File: src/rtl/dist_sq_pkg.sv
// Shared types and sizing for the squared-distance feeder.
package dist_sq_pkg;
   localparam int DEF_WIDTH      = 32;
   localparam int DEF_FRAC_WIDTH = 30;
   localparam int MAG_W          = DEF_WIDTH + 1;
   localparam int PROD_W         = 2 * MAG_W;
   localparam int LATENCY        = 2 * DEF_WIDTH + 4;

   typedef enum logic [2:0] {
      IDLE,
      DIFF,
      MUL_X,
      MUL_Y,
      SUM
   } state_e;
endpackage

File: src/rtl/dist_sq_mult.sv
// Unsigned shift-add multiplier; load consumes multiplier bit 0, each step one more bit.
module seq_mult_u
   import dist_sq_pkg::*;
#(
   parameter int W = MAG_W
) (
   input  logic           clk,
   input  logic           rst,
   input  logic           load,
   input  logic           step,
   input  logic [W-1:0]   a,
   input  logic [W-1:0]   b,
   output logic           last,
   output logic [2*W-1:0] product
);
   localparam int PW = 2 * W;
   localparam int CW = $clog2(W + 1);

   logic [PW-1:0] acc_q, acc_d;
   logic [PW-1:0] mcand_q, mcand_d;
   logic [W-1:0]  mplier_q, mplier_d;
   logic [CW-1:0] cnt_q, cnt_d;

   always_ff @(posedge clk or negedge rst) begin
      if (!rst) begin
         acc_q    <= '0;
         mcand_q  <= '0;
         mplier_q <= '0;
         cnt_q    <= '0;
      end else begin
         acc_q    <= acc_d;
         mcand_q  <= mcand_d;
         mplier_q <= mplier_d;
         cnt_q    <= cnt_d;
      end
   end

   always_comb begin
      acc_d    = acc_q;
      mcand_d  = mcand_q;
      mplier_d = mplier_q;
      cnt_d    = cnt_q;
      if (load) begin
         acc_d    = b[0] ? PW'(a) : '0;
         mcand_d  = PW'(a) << 1;
         mplier_d = b >> 1;
         cnt_d    = CW'(1);
      end else if (step && (cnt_q < CW'(W))) begin
         if (mplier_q[0]) acc_d = acc_q + mcand_q;
         mcand_d  = mcand_q << 1;
         mplier_d = mplier_q >> 1;
         cnt_d    = cnt_q + CW'(1);
      end
   end

   // The step taken while last is high retires the final multiplier bit.
   assign last    = (cnt_q == CW'(W - 1));
   assign product = acc_q;
endmodule

File: src/rtl/dist_sq.sv
// Squared distance between two signed fixed-point points, one shared sequential multiplier.
module dist_sq
   import dist_sq_pkg::*;
#(
   parameter int WIDTH      = DEF_WIDTH,
   parameter int FRAC_WIDTH = DEF_FRAC_WIDTH
) (
   input  logic             clk,
   input  logic             rst,
   input  logic             start,
   input  logic [WIDTH-1:0] x0,
   input  logic [WIDTH-1:0] y0,
   input  logic [WIDTH-1:0] x1,
   input  logic [WIDTH-1:0] y1,
   output logic             busy,
   output logic             done,
   output logic             sat,
   output logic [WIDTH-1:0] out
);
   localparam int MW = WIDTH + 1;
   localparam int PW = 2 * MW;
   localparam int SW = PW + 1;

   state_e state_q, state_d;
   logic [WIDTH-1:0] x0_q, y0_q, x1_q, y1_q, x0_d, y0_d, x1_d, y1_d;
   logic [MW-1:0]    magx_q, magy_q, magx_d, magy_d;
   logic [PW-1:0]    px_q, px_d;
   logic [WIDTH-1:0] out_q, out_d;
   logic             sat_q, sat_d, done_q, done_d, ld_q, ld_d;

   logic signed [MW-1:0] dx, dy;
   logic [SW-1:0]        s, r;
   logic                 mul_act, mul_load, mul_step, mul_last;
   logic [MW-1:0]        mul_a;
   logic [PW-1:0]        mul_prod;

   always_ff @(posedge clk or negedge rst) begin
      if (!rst) begin
         state_q <= IDLE;
         x0_q    <= '0;
         y0_q    <= '0;
         x1_q    <= '0;
         y1_q    <= '0;
         magx_q  <= '0;
         magy_q  <= '0;
         px_q    <= '0;
         out_q   <= '0;
         sat_q   <= 1'b0;
         done_q  <= 1'b0;
         ld_q    <= 1'b0;
      end else begin
         state_q <= state_d;
         x0_q    <= x0_d;
         y0_q    <= y0_d;
         x1_q    <= x1_d;
         y1_q    <= y1_d;
         magx_q  <= magx_d;
         magy_q  <= magy_d;
         px_q    <= px_d;
         out_q   <= out_d;
         sat_q   <= sat_d;
         done_q  <= done_d;
         ld_q    <= ld_d;
      end
   end

   always_comb begin
      state_d = state_q;
      case (state_q)
         IDLE:    if (start) state_d = DIFF;
         DIFF:    state_d = MUL_X;
         MUL_X:   if (!ld_q && mul_last) state_d = MUL_Y;
         MUL_Y:   if (!ld_q && mul_last) state_d = SUM;
         SUM:     state_d = IDLE;
         default: state_d = IDLE;
      endcase
   end

   assign mul_act  = (state_q == MUL_X) || (state_q == MUL_Y);
   assign mul_load = mul_act && ld_q;
   assign mul_step = mul_act && !ld_q;
   assign mul_a    = (state_q == MUL_Y) ? magy_q : magx_q;

   seq_mult_u #(.W(MW)) u_mult (
      .clk     (clk),
      .rst     (rst),
      .load    (mul_load),
      .step    (mul_step),
      .a       (mul_a),
      .b       (mul_a),
      .last    (mul_last),
      .product (mul_prod)
   );

   always_comb begin
      dx = $signed({x1_q[WIDTH-1], x1_q}) - $signed({x0_q[WIDTH-1], x0_q});
      dy = $signed({y1_q[WIDTH-1], y1_q}) - $signed({y0_q[WIDTH-1], y0_q});
      s  = SW'(px_q) + SW'(mul_prod);
      r  = s >> FRAC_WIDTH;
   end

   always_comb begin
      x0_d   = x0_q;
      y0_d   = y0_q;
      x1_d   = x1_q;
      y1_d   = y1_q;
      magx_d = magx_q;
      magy_d = magy_q;
      px_d   = px_q;
      out_d  = out_q;
      sat_d  = sat_q;
      done_d = 1'b0;
      // First cycle of each multiply phase loads the operand instead of stepping.
      ld_d   = (state_d != state_q) && ((state_d == MUL_X) || (state_d == MUL_Y));
      case (state_q)
         IDLE: if (start) begin
            x0_d = x0;
            y0_d = y0;
            x1_d = x1;
            y1_d = y1;
         end
         DIFF: begin
            magx_d = dx[MW-1] ? -dx : dx;
            magy_d = dy[MW-1] ? -dy : dy;
         end
         MUL_Y: if (ld_q) px_d = mul_prod;
         SUM: begin
            sat_d  = |r[SW-1:WIDTH];
            out_d  = (|r[SW-1:WIDTH]) ? '1 : r[WIDTH-1:0];
            done_d = 1'b1;
         end
         default: ;
      endcase
   end

   always_comb begin
      busy = (state_q != IDLE);
      done = done_q;
      sat  = sat_q;
      out  = out_q;
   end
endmodule
File: config.mk
export PLATFORM = ihp-sg13g2
export DESIGN_NAME = dist_sq
export DESIGN_NICKNAME = d
export VERILOG_FILES = /design/src/rtl/dist_sq_pkg.sv /design/src/rtl/dist_sq_mult.sv /design/src/rtl/dist_sq.sv
export SDC_FILE = /design/constraint.sdc
export NUM_CORES = 1
export LEC_CHECK = 0
export BUFFER_PORTS_ARGS = -buffer_cell sg13g2_buf_2
export CAP_MARGIN = 20
export CORE_ASPECT_RATIO = 0.8
export CORE_UTILIZATION = 42
export CTS_CLUSTER_SIZE = 6
export DETAILED_ROUTE_END_ITERATION = 8
export GPL_TIMING_DRIVEN = 0
export SLEW_MARGIN = 20
export SYNTH_ARGS = -nofsm -noshare
export SYNTH_HDL_FRONTEND = slang
export SYNTH_SLANG_ARGS = --single-unit
File: constraint.sdc
create_clock -name clk -period 2.8 [get_ports clk]
set_clock_uncertainty 0.1 [all_clocks]
set_input_delay 0.56 -clock clk [delete_from_list [all_inputs] [get_ports clk]]
set_output_delay 0.56 -clock clk [all_outputs]
set_load 0.005 [all_outputs]
File: ihp-sg13g2_excerpts/config.mk
# From ihp-sg13g2/config.mk (excerpt)
# A value set with ?= is a default, which the design's own settings replace.
export DONT_USE_CELLS += \
sg13g2_lgcp_1 \
sg13g2_sighold \
sg13g2_slgcp_1 \
sg13g2_dfrbp_2
export MIN_ROUTING_LAYER    ?= Metal2
export MAX_ROUTING_LAYER    ?= Metal5
File: ihp-sg13g2_excerpts/tech.lef
# From ihp-sg13g2/lef/sg13g2_tech.lef (excerpt)
LAYER Metal1
  TYPE ROUTING ;
  DIRECTION HORIZONTAL ;
  PITCH 0.42 ;
  WIDTH 0.16 ;
END Metal1
LAYER Metal2
  TYPE ROUTING ;
  DIRECTION VERTICAL ;
  PITCH 0.48 ;
  WIDTH 0.20 ;
END Metal2
LAYER Metal3
  TYPE ROUTING ;
  DIRECTION HORIZONTAL ;
  PITCH 0.42 ;
  WIDTH 0.20 ;
END Metal3
LAYER Metal4
  TYPE ROUTING ;
  DIRECTION VERTICAL ;
  PITCH 0.48 ;
  WIDTH 0.20 ;
END Metal4
LAYER Metal5
  TYPE ROUTING ;
  DIRECTION HORIZONTAL ;
  PITCH 0.42 ;
  WIDTH 0.20 ;
END Metal5
# From ihp-sg13g2/lef/sg13g2_stdcell.lef (excerpt)
SITE CoreSite
  CLASS CORE ;
  SIZE 0.48 BY 3.78 ;
END CoreSite
File: ihp-sg13g2_excerpts/setRC.tcl
# From ihp-sg13g2/setRC.tcl (excerpt)
# Resistance in kohm and capacitance in pF, per um of wire. Final timing uses extracted values instead.
set_layer_rc -layer Metal2 -resistance 2.53519E-03 -capacitance 1.69121E-04
set_layer_rc -layer Metal3 -resistance 1.54329E-03 -capacitance 1.82832E-04
set_layer_rc -layer Metal4 -resistance 6.31424E-04 -capacitance 1.66454E-04
set_layer_rc -layer Metal5 -resistance 6.84051E-04 -capacitance 8.57431E-05
set_wire_rc -signal -resistance 2.07259E-03 -capacitance 1.73072E-04
set_wire_rc -clock -resistance 2.48603E-03 -capacitance 1.44812E-04
File: ihp-sg13g2_excerpts/cells.lib
/* Excerpt of the cell library that the flow read, with its values unchanged. Cells: for some kinds
   of gate, the type with the most instances after synthesis (run 1). It also covers part of the
   worst setup path after synthesis (run 1). Delay tables are given for some arcs of that path, cut
   to the rows and columns near its slews and loads. Further tables are examples, with their first
   few index points only. Other cells, attributes and tables are omitted. */
/* ihp-sg13g2/lib/sg13g2_stdcell_typ_1p20V_25C.lib */
library (sg13g2_stdcell_typ_1p20V_25C) {
  delay_model : table_lookup;
  capacitive_load_unit (1,pf);
  leakage_power_unit : "1pW";
  time_unit : "1ns";
  voltage_unit : "1V";
  nom_temperature : 25;
  nom_voltage : 1.2;
  operating_conditions (sg13g2_stdcell_typ_1p20V_25C) {
    process : 1;
    temperature : 25;
    voltage : 1.2;
  }
  power_lut_template (POWER_7x7ds1) {
    variable_1 : input_transition_time;
    variable_2 : total_output_net_capacitance;
  }
  lu_table_template (TIMING_DELAY_7x7ds1) {
    variable_1 : input_net_transition;
    variable_2 : total_output_net_capacitance;
  }
  power_lut_template (passive_POWER_7x1ds1) {
    variable_1 : input_transition_time;
  }
  cell (sg13g2_and4_1) {
    area : 14.5152;
    pin (X) {
      direction : "output";
      function : "(A*B*C*D)";
      timing () {
        related_pin : "B";
        timing_sense : positive_unate;
        timing_type : combinational;
        cell_fall (TIMING_DELAY_7x7ds1) {
          index_1 ("0.0186, 0.0966");
          index_2 ("0.001, 0.0234, 0.039");
          values ( \
            "0.069027, 0.126704, 0.161655", \
            "0.106531, 0.165229, 0.200373" \
          );
        }
      }
    }
    pin (A) {
      direction : "input";
      capacitance : 0.00236977;
      rise_capacitance : 0.0023564;
      fall_capacitance : 0.00238314;
    }
    pin (B) {
      direction : "input";
      capacitance : 0.00249579;
      rise_capacitance : 0.00253026;
      fall_capacitance : 0.00246131;
    }
    pin (C) {
      direction : "input";
      capacitance : 0.00249119;
      rise_capacitance : 0.00253497;
      fall_capacitance : 0.00244741;
    }
    pin (D) {
      direction : "input";
      capacitance : 0.00249915;
      rise_capacitance : 0.00255237;
      fall_capacitance : 0.00244592;
    }
  }
  cell (sg13g2_dfrbpq_1) {
    area : 48.9888;
    cell_leakage_power : 510.516;
    pin (Q) {
      direction : "output";
      function : "IQ";
      timing () {
        related_pin : "CLK";
        timing_sense : non_unate;
        timing_type : rising_edge;
        cell_fall (TIMING_DELAY_7x7ds1) {
          index_1 ("0.0186, 0.0966, 0.174");
          index_2 ("0.001, 0.0234, 0.039");
          values ( \
            "0.154285, 0.209118, 0.243731", \
            "0.191894, 0.246853, 0.281603", \
            "0.217177, 0.272107, 0.306819" \
          );
        }
      }
    }
    pin (CLK) {
      direction : "input";
      capacitance : 0.00276968;
      rise_capacitance : 0.00296935;
      fall_capacitance : 0.00253673;
      internal_power () {
        rise_power (passive_POWER_7x1ds1) {
          index_1 ("0.0186, 0.0966");
          values ( \
            "0.0110468, 0.0106605" \
          );
        }
      }
    }
    pin (D) {
      direction : "input";
      capacitance : 0.00141962;
      rise_capacitance : 0.00140953;
      fall_capacitance : 0.00142972;
    }
    pin (RESET_B) {
      direction : "input";
      capacitance : 0.00508666;
      rise_capacitance : 0.00509659;
      fall_capacitance : 0.00507838;
    }
    ff (IQ,IQN) {
      clear : "RESET_B'";
      clocked_on : "CLK";
      next_state : "D";
    }
  }
  cell (sg13g2_nand2_1) {
    area : 7.2576;
    cell_leakage_power : 81.2456;
    pin (Y) {
      direction : "output";
      function : "!(A*B)";
    }
    pin (A) {
      direction : "input";
      capacitance : 0.00288593;
      rise_capacitance : 0.00292764;
      fall_capacitance : 0.00284422;
    }
    pin (B) {
      direction : "input";
      capacitance : 0.00297812;
      rise_capacitance : 0.00309603;
      fall_capacitance : 0.0028602;
    }
  }
  cell (sg13g2_nor2_2) {
    area : 10.8864;
    pin (Y) {
      direction : "output";
      function : "!(A+B)";
      timing () {
        related_pin : "B";
        timing_sense : negative_unate;
        timing_type : combinational;
        cell_rise (TIMING_DELAY_7x7ds1) {
          index_1 ("0.0186, 0.0966");
          index_2 ("0.001, 0.0234");
          values ( \
            "0.0310609, 0.0993172", \
            "0.0515849, 0.133242" \
          );
        }
      }
    }
    pin (A) {
      direction : "input";
      capacitance : 0.00580332;
      rise_capacitance : 0.0057576;
      fall_capacitance : 0.00584904;
    }
    pin (B) {
      direction : "input";
      capacitance : 0.00560432;
      rise_capacitance : 0.00575112;
      fall_capacitance : 0.00545751;
    }
  }
  cell (sg13g2_o21ai_1) {
    area : 9.072;
    cell_leakage_power : 126.64;
    pin (Y) {
      direction : "output";
      function : "!((A1+A2)*B1)";
      timing () {
        related_pin : "A2";
        timing_sense : negative_unate;
        timing_type : combinational;
        cell_fall (TIMING_DELAY_7x7ds1) {
          index_1 ("0.0186, 0.0966, 0.174");
          index_2 ("0.001, 0.0234");
          values ( \
            "0.0393224, 0.133673", \
            "0.0625656, 0.168741", \
            "0.0752713, 0.197652" \
          );
        }
      }
      internal_power () {
        related_pin : "B1";
        rise_power (POWER_7x7ds1) {
          index_1 ("0.0186, 0.0966");
          index_2 ("0.001, 0.0234");
          values ( \
            "0.00172614, 0.00224959", \
            "0.00156982, 0.00200902" \
          );
        }
      }
    }
    pin (A1) {
      direction : "input";
      capacitance : 0.00337155;
      rise_capacitance : 0.00346418;
      fall_capacitance : 0.00327892;
    }
    pin (A2) {
      direction : "input";
      capacitance : 0.0033406;
      rise_capacitance : 0.00352754;
      fall_capacitance : 0.00315366;
    }
    pin (B1) {
      direction : "input";
      capacitance : 0.00320963;
      rise_capacitance : 0.00329962;
      fall_capacitance : 0.00311964;
    }
  }
}
# --- The excerpt's cells in the synthesized netlist (run 1) ---
synth_cells_by_type:
  columns: ["lib_cell", "n", "total_area_um2"]
  rows:
  - ["dfrbpq_1", 465, 22779.8]
  - ["o21ai_1", 434, 3937.2]
  - ["nand2_1", 417, 3026.4]
  - ["nor2_2", 11, 119.8]
  - ["and4_1", 7, 101.6]
  - ["types not in the excerpt (37)", 2527, 26345.2]
  - ["total", 3861, 56310.0]

# --- Worst setup path after synthesis (run 1), arc by arc ---
# No wires, ideal clock.
synth_path_start:
  kind: "register to register"
  launch_clk_at_ns: 0.0000
synth_arcs:
  columns: ["lib_cell", "pins", "edge_in_out", "in_slew_ns", "load_cap_pF", "cell_delay_ns", "out_arrival_ns"]
  rows:
  - ["dfrbpq_1", "CLK->Q", "rise->fall", 0.0000, 0.0079, 0.1622, 0.1622]
  - ["nand2b_2", "A_N->Y", "fall->fall", 0.0343, 0.0116, 0.1160, 0.2782]
  - ["o21ai_1", "A2->Y", "fall->rise", 0.0529, 0.0062, 0.1088, 0.3870]
  - ["nand3b_1", "C->Y", "rise->fall", 0.1013, 0.0036, 0.1024, 0.4894]
  - ["buf_4", "A->X", "fall->fall", 0.0620, 0.0171, 0.0945, 0.5839]
  - ["and4_1", "B->X", "fall->fall", 0.0295, 0.0036, 0.0808, 0.6647]
  - ["buf_4", "A->X", "fall->fall", 0.0264, 0.0211, 0.0801, 0.7448]
  - ["nor3_2", "B->Y", "fall->rise", 0.0313, 0.0087, 0.1033, 0.8482]
  - ["a22oi_1", "A1->Y", "rise->fall", 0.0938, 0.0057, 0.0971, 0.9453]
  - ["a221oi_1", "B2->Y", "fall->rise", 0.0706, 0.0027, 0.1415, 1.0868]
  - ["buf_2", "A->X", "rise->rise", 0.1053, 0.0111, 0.1119, 1.1988]
  - ["nand4_1", "A->Y", "rise->fall", 0.0379, 0.0058, 0.1025, 1.3012]
  - ["[... 2 more ...]", null, null, null, null, null, null]
  - ["buf_4", "A->X", "fall->fall", 0.0960, 0.0115, 0.1070, 1.7216]
  - ["or4_1", "A->X", "fall->fall", 0.0267, 0.0036, 0.1989, 1.9205]
  - ["buf_4", "A->X", "fall->fall", 0.0440, 0.0177, 0.0863, 2.0068]
  - ["or3_1", "A->X", "fall->fall", 0.0294, 0.0078, 0.1595, 2.1662]
  - ["or2_1", "A->X", "fall->fall", 0.0487, 0.0083, 0.1252, 2.2914]
  - ["nor2_2", "B->Y", "fall->rise", 0.0439, 0.0121, 0.0738, 2.3653]
  - ["nor2b_2", "A->Y", "rise->fall", 0.0730, 0.0055, 0.0408, 2.4061]
  - ["a21oi_2", "B1->Y", "fall->rise", 0.0279, 0.0035, 0.0509, 2.4570]
  - ["o21ai_1", "A2->Y", "rise->fall", 0.0441, 0.0031, 0.0562, 2.5132]
  - ["o21ai_1", "B1->Y", "fall->rise", 0.0447, 0.0052, 0.0500, 2.5633]
  - ["xor2_1", "B->X", "rise->rise", 0.0917, 0.0035, 0.1189, 2.6822]
  - ["o21ai_1", "A2->Y", "rise->fall", 0.0681, 0.0014, 0.0560, 2.7382]
synth_capture:
  arrival_time_ns: 2.7382
  required_ns: 2.5737
  path_slack_ns: -0.1645

==> results of run 1 <==
-- report_power, final --
part	internal, mW	switching, mW	total, mW
Combinational	0.0624	0.126	0.189
Sequential	8.99	0	8.99
Clock	5.05	2.35	7.40
Total	14.1	2.47	16.6
-- timing repair --
| item | in CTS | in global routing |
|---|---|---|
| setup endpoints to repair | 115 | 133 |
| pin swaps | 216 | 217 |
| resized for setup | 243 | 126 |
| setup buffers | 476 | 128 |
-- metal layers --
metal   part of all wire (%)  track usage, %
Metal2                    48            23.6
Metal3                    48            18.7
Metal4                   4.5           0.561
Metal5                 0.051               0
-- cells by family (layout without fill, tap and decap cells) --
| group | count (synthesis) | after routing | synth area share (%) |
|---|---|---|---|
| mux | 208 | 208 | 6.71 |
| buf+inv | 655 | 1558 | 9.31 |
| xor+xnor | 307 | 307 | 7.91 |
| flops | 465 | 465 | 40.5 |
| simple gates | 1292 | 1292 | 19.3 |
| compound gates | 934 | 934 | 16.3 |
-- sequential cells by signal, indices dropped and copies added, names as in the netlist, 6 cells and up --
register         cells
y0_q                32
x1_q                32
u_mult.mplier_q     32
u_mult.mcand_q      65
magx_q              32
out                 32
x0_q                32
u_mult.product      66
u_mult.cnt_q         6
px_q                66
magy_q              32
y1_q                32
-- stage by stage --
step | power [mW] | setup TNS, ns | cell area [um^2] | hold slack (ns) | setup slack [ns]
6_report | 16.6 | -57.34 | 69000 | 0.173 | -0.836
3_3_place_gp | 9.36 | -1852.07 | 57900 | 0.166 | -4.04
2_1_floorplan | 9.06 | -0.236 | 56400 | 0.155 | -0.110
5_1_grt | 16.9 | -83.62 | 69000 | 0.185 | -1.03
4_1_cts | 16.6 | -51.91 | 68600 | 0.177 | -0.769
3_5_place_dp | 9.25 | -89.44 | 59700 | 0.169 | -1.37
-- cells in the final DEF (no fill, tap or decap), types with 108 or more instances in the layout --
master | netlist | routed
sg13g2_xor2_1 | 115 | 115
sg13g2_buf_1 | 336 | 891
sg13g2_a21oi_1 | 283 | 251
sg13g2_buf_2 | 70 | 265
sg13g2_buf_16 | 1 | 119
sg13g2_nand2b_1 | 109 | 108
sg13g2_mux2_1 | 207 | 207
sg13g2_o21ai_1 | 434 | 434
sg13g2_xnor2_1 | 192 | 192
sg13g2_nand2_1 | 417 | 387
sg13g2_dfrbpq_1 | 465 | 446
sg13g2_nor2_1 | 294 | 249
sg13g2_inv_1 | 192 | 189
-- layout make-up --
| type | count | area share [%] |
|---|---|---|
| clock buffer | 98 | 6.41 |
| buffer | 426 | 5.68 |
| multi-input combinational | 2741 | 42.0 |
| inverter | 194 | 1.55 |
| sequential | 465 | 33.1 |
| timing repair buffer | 840 | 11.3 |
-- how the worst max path moves through the flow --
| stage | start | depth (start not counted) | end |
|---|---|---|---|
| 2_1_floorplan | x1_q[0]$_DFFE_PN0P_ | 25 | magx_q[29]$_DFFE_PN0P_ |
| 3_3_place_gp | rst | 1 | out[3]$_DFFE_PN0P_ |
| 3_5_place_dp | u_mult.product[4]$_DFFE_PN0P_ | 26 | out[30]$_DFFE_PN0P_ |
| 4_1_cts | u_mult.product[4]$_DFFE_PN0P_ | 27 | out[21]$_DFFE_PN0P_ |
| 5_1_grt | px_q[28]$_DFFE_PN0P_ | 26 | out[30]$_DFFE_PN0P_ |
| 6_report | x1_q[0]$_DFFE_PN0P_ | 27 | magx_q[29]$_DFFE_PN0P_ |
==> tab_implementation.tex, run 1 <==
\begin{tabular}{lr}
\hline
Metric & Value \\
\hline
\multicolumn{2}{l}{\textbf{Global routing}} \\
Global-route wire length before repair & $\sim$200000 um \\
Overall routing resource usage & between 10\% and 20\% \\
Pin count of the biggest net entering global routing & 17 \\
Via count of the first global-routing pass & between 20000 and 30000 \\
Overflow after GRT & 0 \\
Number of antenna violations at the first check in global routing & 1 \\
\multicolumn{2}{l}{\textbf{STA}} \\
Highest Clock Rate & 275 MHz \\
Final setup violation count & $\sim$110 \\
Final worst slack & -0.836 ns \\
Time the worst path needs with I/O delays and setup & approximately 3.6 ns \\
Final hold violations & 0 \\
Pin slew with the least headroom to its limit & around 0.45 ns \\
Number of max-fanout violations in the final report & 1 \\
Setup repair after global routing missed its margin & yes \\
Final number of max-transition violations & 0 \\
Final worst path period share & 130\% \\
Worst slew margin & around 80\% \\
\multicolumn{2}{l}{\textbf{Clock network}} \\
Number of levels in the clock H-tree & 4 \\
Cts hold-fix bufs & 0 \\
TritonCTS clock tree & done \\
Worst-path clk slew & $\sim$0.02 ns \\
Buffers from clock root to sink, at most & 3 \\
Clock sink count & 465 \\
Number of buffers created by CTS & 95 \\
Library cell used as clock root buffer & sg13g2\_buf\_16 \\
Clock latency on the worst-skew pair & 0.34 ns \\
\multicolumn{2}{l}{\textbf{Setup path}} \\
Slowest cell on crit path & sg13g2\_a221oi\_1 \\
Data arrival time of the critical path & 3.74 ns \\
Crit-path max cell delay & between 0.2 and 0.3 ns \\
Data required time at the worst endpoint & between 2 and 3 ns \\
Crit-path max FO & 4 \\
Critical setup path kind & register to register \\
Delay-heaviest family, CP & simple AND/OR/NAND/NOR gates \\
Capturing element type of the critical path & register \\
Worst Reg2Reg Path Length in Cells & 27 \\
Worst-case register-to-register setup slack & -0.84 ns \\
Endpoint of the most critical register-to-register path & magx\_q[29]\$\_DFFE\_PN0P\_ \\
Reg-to-reg startpoint & x1\_q[0]\$\_DFFE\_PN0P\_ \\
Startpoint Class & register \\
WP buf/inv & 7 \\
\multicolumn{2}{l}{\textbf{Logic synthesis}} \\
Post-synthesis sequential area ratio & 40.5\% \\
Post-synth cell types & 42 \\
Cell area after synthesis & $\sim$56000 um\^{}2 \\
Synth Net Count & between 3000 and 4000 \\
Synth Area per Inst & 14.6 um\^{}2 \\
Synthesized instance count & $\sim$3900 \\
Most frequent cells after synthesis & sg13g2\_dfrbpq\_1, sg13g2\_o21ai\_1, sg13g2\_nand2\_1 \\
Warnings, synthesis & 1 \\
Biggest area consumer among synthesized cells & sg13g2\_dfrbpq\_1 \\
Post-synth top area share & approximately two fifths \\
Flip-flop and latch count after synthesis & 465 \\
Most frequent cell after synthesis & sg13g2\_dfrbpq\_1 \\
Top\_reg\_cell synth & sg13g2\_dfrbpq\_1 \\
Largest cells by area after synthesis & sg13g2\_dfrbpq\_1, sg13g2\_o21ai\_1, sg13g2\_mux2\_1 \\
\multicolumn{2}{l}{\textbf{Detailed routing}} \\
\# DRC & 0 \\
Total detailed-routing wirelength & about 130000 um \\
DRT antenna net count & 0 \\
Sum of routed wire segments on Metal2 & around 64000 um \\
Metal4 Wirelength & between 6000 and 7000 um \\
Wire per inst & 28.2 um \\
Detailed-router iteration count before antenna repair & 5 \\
Routed wire length on Metal3 & around 64000 um \\
Number of vias after detailed routing & 29300 \\
DRT iter0 DRCs & $\sim$1600 \\
Average vias per placed instance & about 6.2 \\
\multicolumn{2}{l}{\textbf{Layout}} \\
Area taken by multi-input logic gates & 29000 um\^{}2 \\
Post-layout instance count excluding filler cells & $\sim$4800 \\
Area of all sequential standard cells & roughly 23000 um\^{}2 \\
Area growth syn-to-layout & 22.5\% \\
Number of filler instances in the final layout & $\sim$7400 \\
Number of antenna repair diodes & 0 \\
Share of final-layout standard cells stronger than drive strength 1 & 14.2\% \\
\# nets final & 4894 \\
Post-Route Utilization & approximately half \\
\multicolumn{2}{l}{\textbf{Power}} \\
Static leakage power & $\sim$4500 nW \\
Cell area power density & roughly 240 nW/um\^{}2 \\
Worst ir drop on vdd & roughly 12 mV \\
\multicolumn{2}{l}{\textbf{Floorplan}} \\
Horizontal extent of the die & approximately 440 um \\
Starting density of the core & 42.4\% \\
Die area & about 160000 um\^{}2 \\
Die height & between 300 and 400 um \\
\# IOs & $\sim$170 \\
Tapcells & 0 \\
Number of rows created at floorplan & 86 \\
Std-Cell Core Area & approximately 130000 um\^{}2 \\
\multicolumn{2}{l}{\textbf{Placement}} \\
Count of input and output buffers & 165 \\
Inst Count DP & approximately 4300 \\
Weighted congestion reported at the end of routability-driven placement & 0.515 \\
Detail Placement HPWL & around 98000 um \\
\multicolumn{2}{l}{\textbf{Min path}} \\
Min-Delay Startpoint & u\_mult.mplier\_q[31]\$\_DFFE\_PN0P\_ \\
Hold crit path type & register to register \\
Hold Path Cell Cnt & 1 \\
WHS Endpoint & u\_mult.mplier\_q[31]\$\_DFFE\_PN0P\_ \\
\multicolumn{2}{l}{\textbf{Run status}} \\
Violations in the final reports & max-fanout violations, negative setup slack \\
Run status & finished with violations \\
\multicolumn{2}{l}{\textbf{Run}} \\
Number of max-cap violations & 0 \\
\hline
\end{tabular}
Note: power is estimated with default switching activity, not from simulation.
==> run 2, diff against run 1 <==
Settings changed: ABC_AREA set to 1, CORE_MARGIN set to 20, CORE_UTILIZATION 42 to 55, PLACE_DENSITY set to 0.78.
==> tab_implementation.tex, run 2 <==
\begin{tabular}{lr}
\hline
Metric & Value \\
\hline
\multicolumn{2}{l}{\textbf{Floorplan}} \\
\# IOs & 166 (unchanged) \\
Horizontal extent of the die & 385 um (-13\%) \\
Die area & 122000 um\^{}2 (-24\%) \\
Number of rows created at floorplan & 72 (-16\%) \\
Die height & 316 um (-13\%) \\
Starting density of the core & 55.9\% (+14 points) \\
Std-Cell Core Area & 93800 um\^{}2 (-29\%) \\
Tapcells & 0 (unchanged) \\
\multicolumn{2}{l}{\textbf{Layout}} \\
Commonest cells after routing, fill and taps aside & sg13g2\_buf\_1, sg13g2\_nand2\_1, sg13g2\_dfrbpq\_1, sg13g2\_inv\_1, sg13g2\_nor2\_1 \\
\# nets final & 5286 (+8.0\%) \\
Number of antenna repair diodes & 0 (unchanged) \\
Post-layout instance count excluding filler cells & 5163 (+8.4\%) \\
Area of all sequential standard cells & 22800 um\^{}2 (about the same) \\
Number of filler instances in the final layout & 3862 (-48\%) \\
Area taken by multi-input logic gates & 26700 um\^{}2 (-7.7\%) \\
Share of final-layout standard cells stronger than drive strength 1 & 15.6\% (+1.4 points) \\
Most common cell after layout, fill and taps aside & sg13g2\_buf\_1 \\
Final instance area & 68200 um\^{}2 (-1.1\%) \\
Area growth syn-to-layout & 30.2\% \\
\multicolumn{2}{l}{\textbf{Clock network}} \\
Number of levels in the clock H-tree & 4 (unchanged) \\
Library cell used as clock root buffer & sg13g2\_buf\_16 \\
Buffers from clock root to sink, at most & 3 (unchanged) \\
Clock latency on the worst-skew pair & 0.33 ns (about the same) \\
Worst-path clk slew & 0.03 ns (about the same) \\
Clock sink count & 465 (unchanged) \\
TritonCTS clock tree & done \\
Number of buffers created by CTS & 95 (unchanged) \\
\multicolumn{2}{l}{\textbf{STA}} \\
Setup repair after global routing missed its margin & yes \\
Time the worst path needs with I/O delays and setup & 4.47 ns (+0.830 ns) \\
Final hold violations & 0 (unchanged) \\
Pin slew with the least headroom to its limit & 0.511 ns (+0.0622 ns) \\
Number of max-fanout violations in the final report & 1 (unchanged) \\
Final number of max-transition violations & 0 (unchanged) \\
Final worst slack & -1.67 ns (-0.830 ns) \\
Final setup violation count & 129 (+13\%) \\
Worst slack on hold paths & 0.194 ns (+0.0207 ns) \\
Highest Clock Rate & 224 MHz (-19\%) \\
Final worst path period share & 160\% (+30 points) \\
Worst slew margin & 79.6\% (-2.5 points) \\
\multicolumn{2}{l}{\textbf{Run status}} \\
Violations in the final reports & max-fanout violations, negative setup slack \\
Run status & finished with violations \\
\multicolumn{2}{l}{\textbf{Logic synthesis}} \\
Warnings, synthesis & 1 (unchanged) \\
Biggest area consumer among synthesized cells & sg13g2\_dfrbpq\_1 \\
Cell area after synthesis & 52400 um\^{}2 (-6.9\%) \\
Synth Area per Inst & 13.4 um\^{}2 (-8.4\%) \\
Flip-flop and latch count after synthesis & 465 (unchanged) \\
Synth Net Count & 4055 (+1.6\%) \\
Top\_reg\_cell synth & sg13g2\_dfrbpq\_1 \\
Synthesized instance count & 3924 (+1.6\%) \\
Post-synth top area share & 43.5\% (+3.0 points) \\
Most frequent cell after synthesis & sg13g2\_nand2\_1 \\
Most frequent cells after synthesis & sg13g2\_nand2\_1, sg13g2\_dfrbpq\_1, sg13g2\_nor2\_1 \\
Largest cells by area after synthesis & sg13g2\_dfrbpq\_1, sg13g2\_nand2\_1, sg13g2\_o21ai\_1 \\
Post-synth cell types & 37 (-12\%) \\
Post-synthesis sequential area ratio & 43.5\% (+3.0 points) \\
\multicolumn{2}{l}{\textbf{Min path}} \\
Min-Delay Startpoint & px\_q[0]\$\_DFFE\_PN0P\_ \\
Hold Path Cell Cnt & 2 (+1) \\
Hold crit path type & register to register \\
\multicolumn{2}{l}{\textbf{Setup path}} \\
Data required time at the worst endpoint & 2.89 ns (about the same) \\
Worst Reg2Reg Path Length in Cells & 49 (+81\%) \\
Most repeated library cell on the critical path & sg13g2\_nand2\_2 \\
Crit-path max FO & 3 (-1) \\
Delay-heaviest family, CP & simple AND/OR/NAND/NOR gates \\
WP buf/inv & 7 (unchanged) \\
Reg-to-reg startpoint & y1\_q[1]\$\_DFFE\_PN0P\_ \\
Startpoint of the most critical setup path & y1\_q[1]\$\_DFFE\_PN0P\_ \\
Critical setup path kind & register to register \\
Data arrival time of the critical path & 4.56 ns (+0.82 ns) \\
Startpoint Class & register \\
Capturing element type of the critical path & register \\
Crit-path max cell delay & 0.21 ns (-0.05 ns) \\
Count of cell instances traversed by the critical path & 49 (+81\%) \\
Slowest cell on crit path & sg13g2\_dfrbpq\_2 \\
\multicolumn{2}{l}{\textbf{Detailed routing}} \\
Wire per inst & 29.3 um (+4.1\%) \\
\# DRC & 0 (unchanged) \\
DRT iter0 DRCs & 2943 (+80\%) \\
DRT antenna net count & 0 (unchanged) \\
Routed wire length on Metal3 & 63300 um (-1.3\%) \\
Metal4 Wirelength & 20700 um (+240\%) \\
Average vias per placed instance & 6.43 (+4.5\%) \\
Detailed-router iteration count before antenna repair & 7 (+2) \\
Total detailed-routing wirelength & 151000 um (+13\%) \\
Sum of routed wire segments on Metal2 & 66800 um (+4.5\%) \\
Number of vias after detailed routing & 33200 (+13\%) \\
\multicolumn{2}{l}{\textbf{Run}} \\
Number of max-cap violations & 0 (unchanged) \\
\multicolumn{2}{l}{\textbf{Global routing}} \\
Via count of the first global-routing pass & 29100 (-1.0\%) \\
Overall routing resource usage & 13.8\% (+3.2 points) \\
Most utilized layer in the global route result & Metal2 \\
Overflow after GRT & 0 (unchanged) \\
Grt Metal3 use & 22.4\% (+3.8 points) \\
Global-route wire length before repair & 200000 um (-1.6\%) \\
Metal2 usage in global routing & 32.7\% (+9.1 points) \\
Fraction of Metal4 tracks used by global routing & 1.30\% (+0.74 points) \\
Number of antenna violations at the first check in global routing & 0 (-1) \\
Pin count of the biggest net entering global routing & 17 (unchanged) \\
\multicolumn{2}{l}{\textbf{Placement}} \\
Inst Count DP & 4290 (+0.35\%) \\
Count of input and output buffers & 165 (unchanged) \\
Placement-stage worst setup slack & -1.16 ns (+0.209 ns) \\
Weighted congestion reported at the end of routability-driven placement & 0.513 (-0.43\%) \\
Detail Placement HPWL & 90100 um (-7.6\%) \\
Placed standard-cell area & 56200 um\^{}2 (-5.9\%) \\
\multicolumn{2}{l}{\textbf{Power}} \\
Pwr Total & 27.2 mW (+64\%) \\
Worst ir drop on vdd & 13.4 mV (+8.8\%) \\
Cell area power density & 399 nW/um\^{}2 (+66\%) \\
Static leakage power & 2200 nW (-51\%) \\
\hline
\end{tabular}
## run 2: changes by cell type after synthesis, sizes merged, moves of 67 or more
cell,previous run,this run
xnor2,192,117
mux2,208,75
a22oi,94,25
xor2,115,48
nand2b,110,189
buf,461,199
inv,194,451
nand2,419,803
nor2,305,463
a21oi,291,360
## run 2: path summary, 6_finish.rpt
path	to	slack, ns
max in group asynchronous	x1_q[13]$_DFFE_PN0P_	0.90
worst max-delay path	magy_q[31]$_DFFE_PN0P_	-1.67
worst min-delay path	px_q[0]$_DFFE_PN0P_	0.19
worst min register to register	px_q[0]$_DFFE_PN0P_	0.19
worst max register to register	magy_q[31]$_DFFE_PN0P_	-1.67
min in group asynchronous	out[29]$_DFFE_PN0P_	0.59
## run 2: layout make-up
| class | instances | share of cell area, % |
|---|---|---|
| multi-input cells | 2809 | 39.2 |
| plain buffers | 195 | 2.95 |
| flip-flops and latches | 465 | 33.4 |
| clock buffers | 105 | 6.56 |
| inverters | 451 | 3.64 |
| repair buffers | 1138 | 14.3 |
## run 2: logic make-up (layout without fill, tap and decap cells)
kind of cell | Yosys count | in the layout | share of synthesized area (%)
mux | 75 | 75 | 2.60
xor+xnor | 165 | 165 | 4.57
compound gates | 795 | 795 | 14.2
simple gates | 1774 | 1774 | 27.2
flops | 465 | 465 | 43.5
buf+inv | 650 | 1889 | 8.00
## run 2: tightest hold or removal path, cell delays in order, from the launching register on
cell and delay [ns]:
sg13g2_dfrbpq_1 0.17, sg13g2_nand2_1 0.04, sg13g2_o21ai_1 0.04
## run 2: metal layers
| layer | share of wire, % | vias up |
|---|---|---|
| Metal5 | 0.32 | - |
| Metal4 | 14 | 78 |
| Metal3 | 42 | 2627 |
| Metal2 | 44 | 15100 |
| Metal1 | - | 15300 |
## run 2: timing repair
| action | 4_1_cts | 5_1_grt |
|---|---|---|
| hold buffers | 0 | 0 |
| setup buffers | 513 | 377 |
| pin swaps | 70 | 91 |
| setup endpoints to repair | 129 | 168 |
| gates resized for setup | 147 | 181 |
## run 2: power by group
group          switching [mW]  internal [mW]  total (mW)
clock network            2.40           5.08        7.48
logic                    4.79           3.58        8.37
registers               0.595           10.8        11.4
## run 2: per-stage QoR
step	util [%]	TNS, ns
final	72.8	-120.20
after global routing	72.8	-151.51
after CTS	69.5	-56.39
after detailed placement	59.9	-91.34
after global placement	58.4	-1760.97
after floorplan	-	-14.29
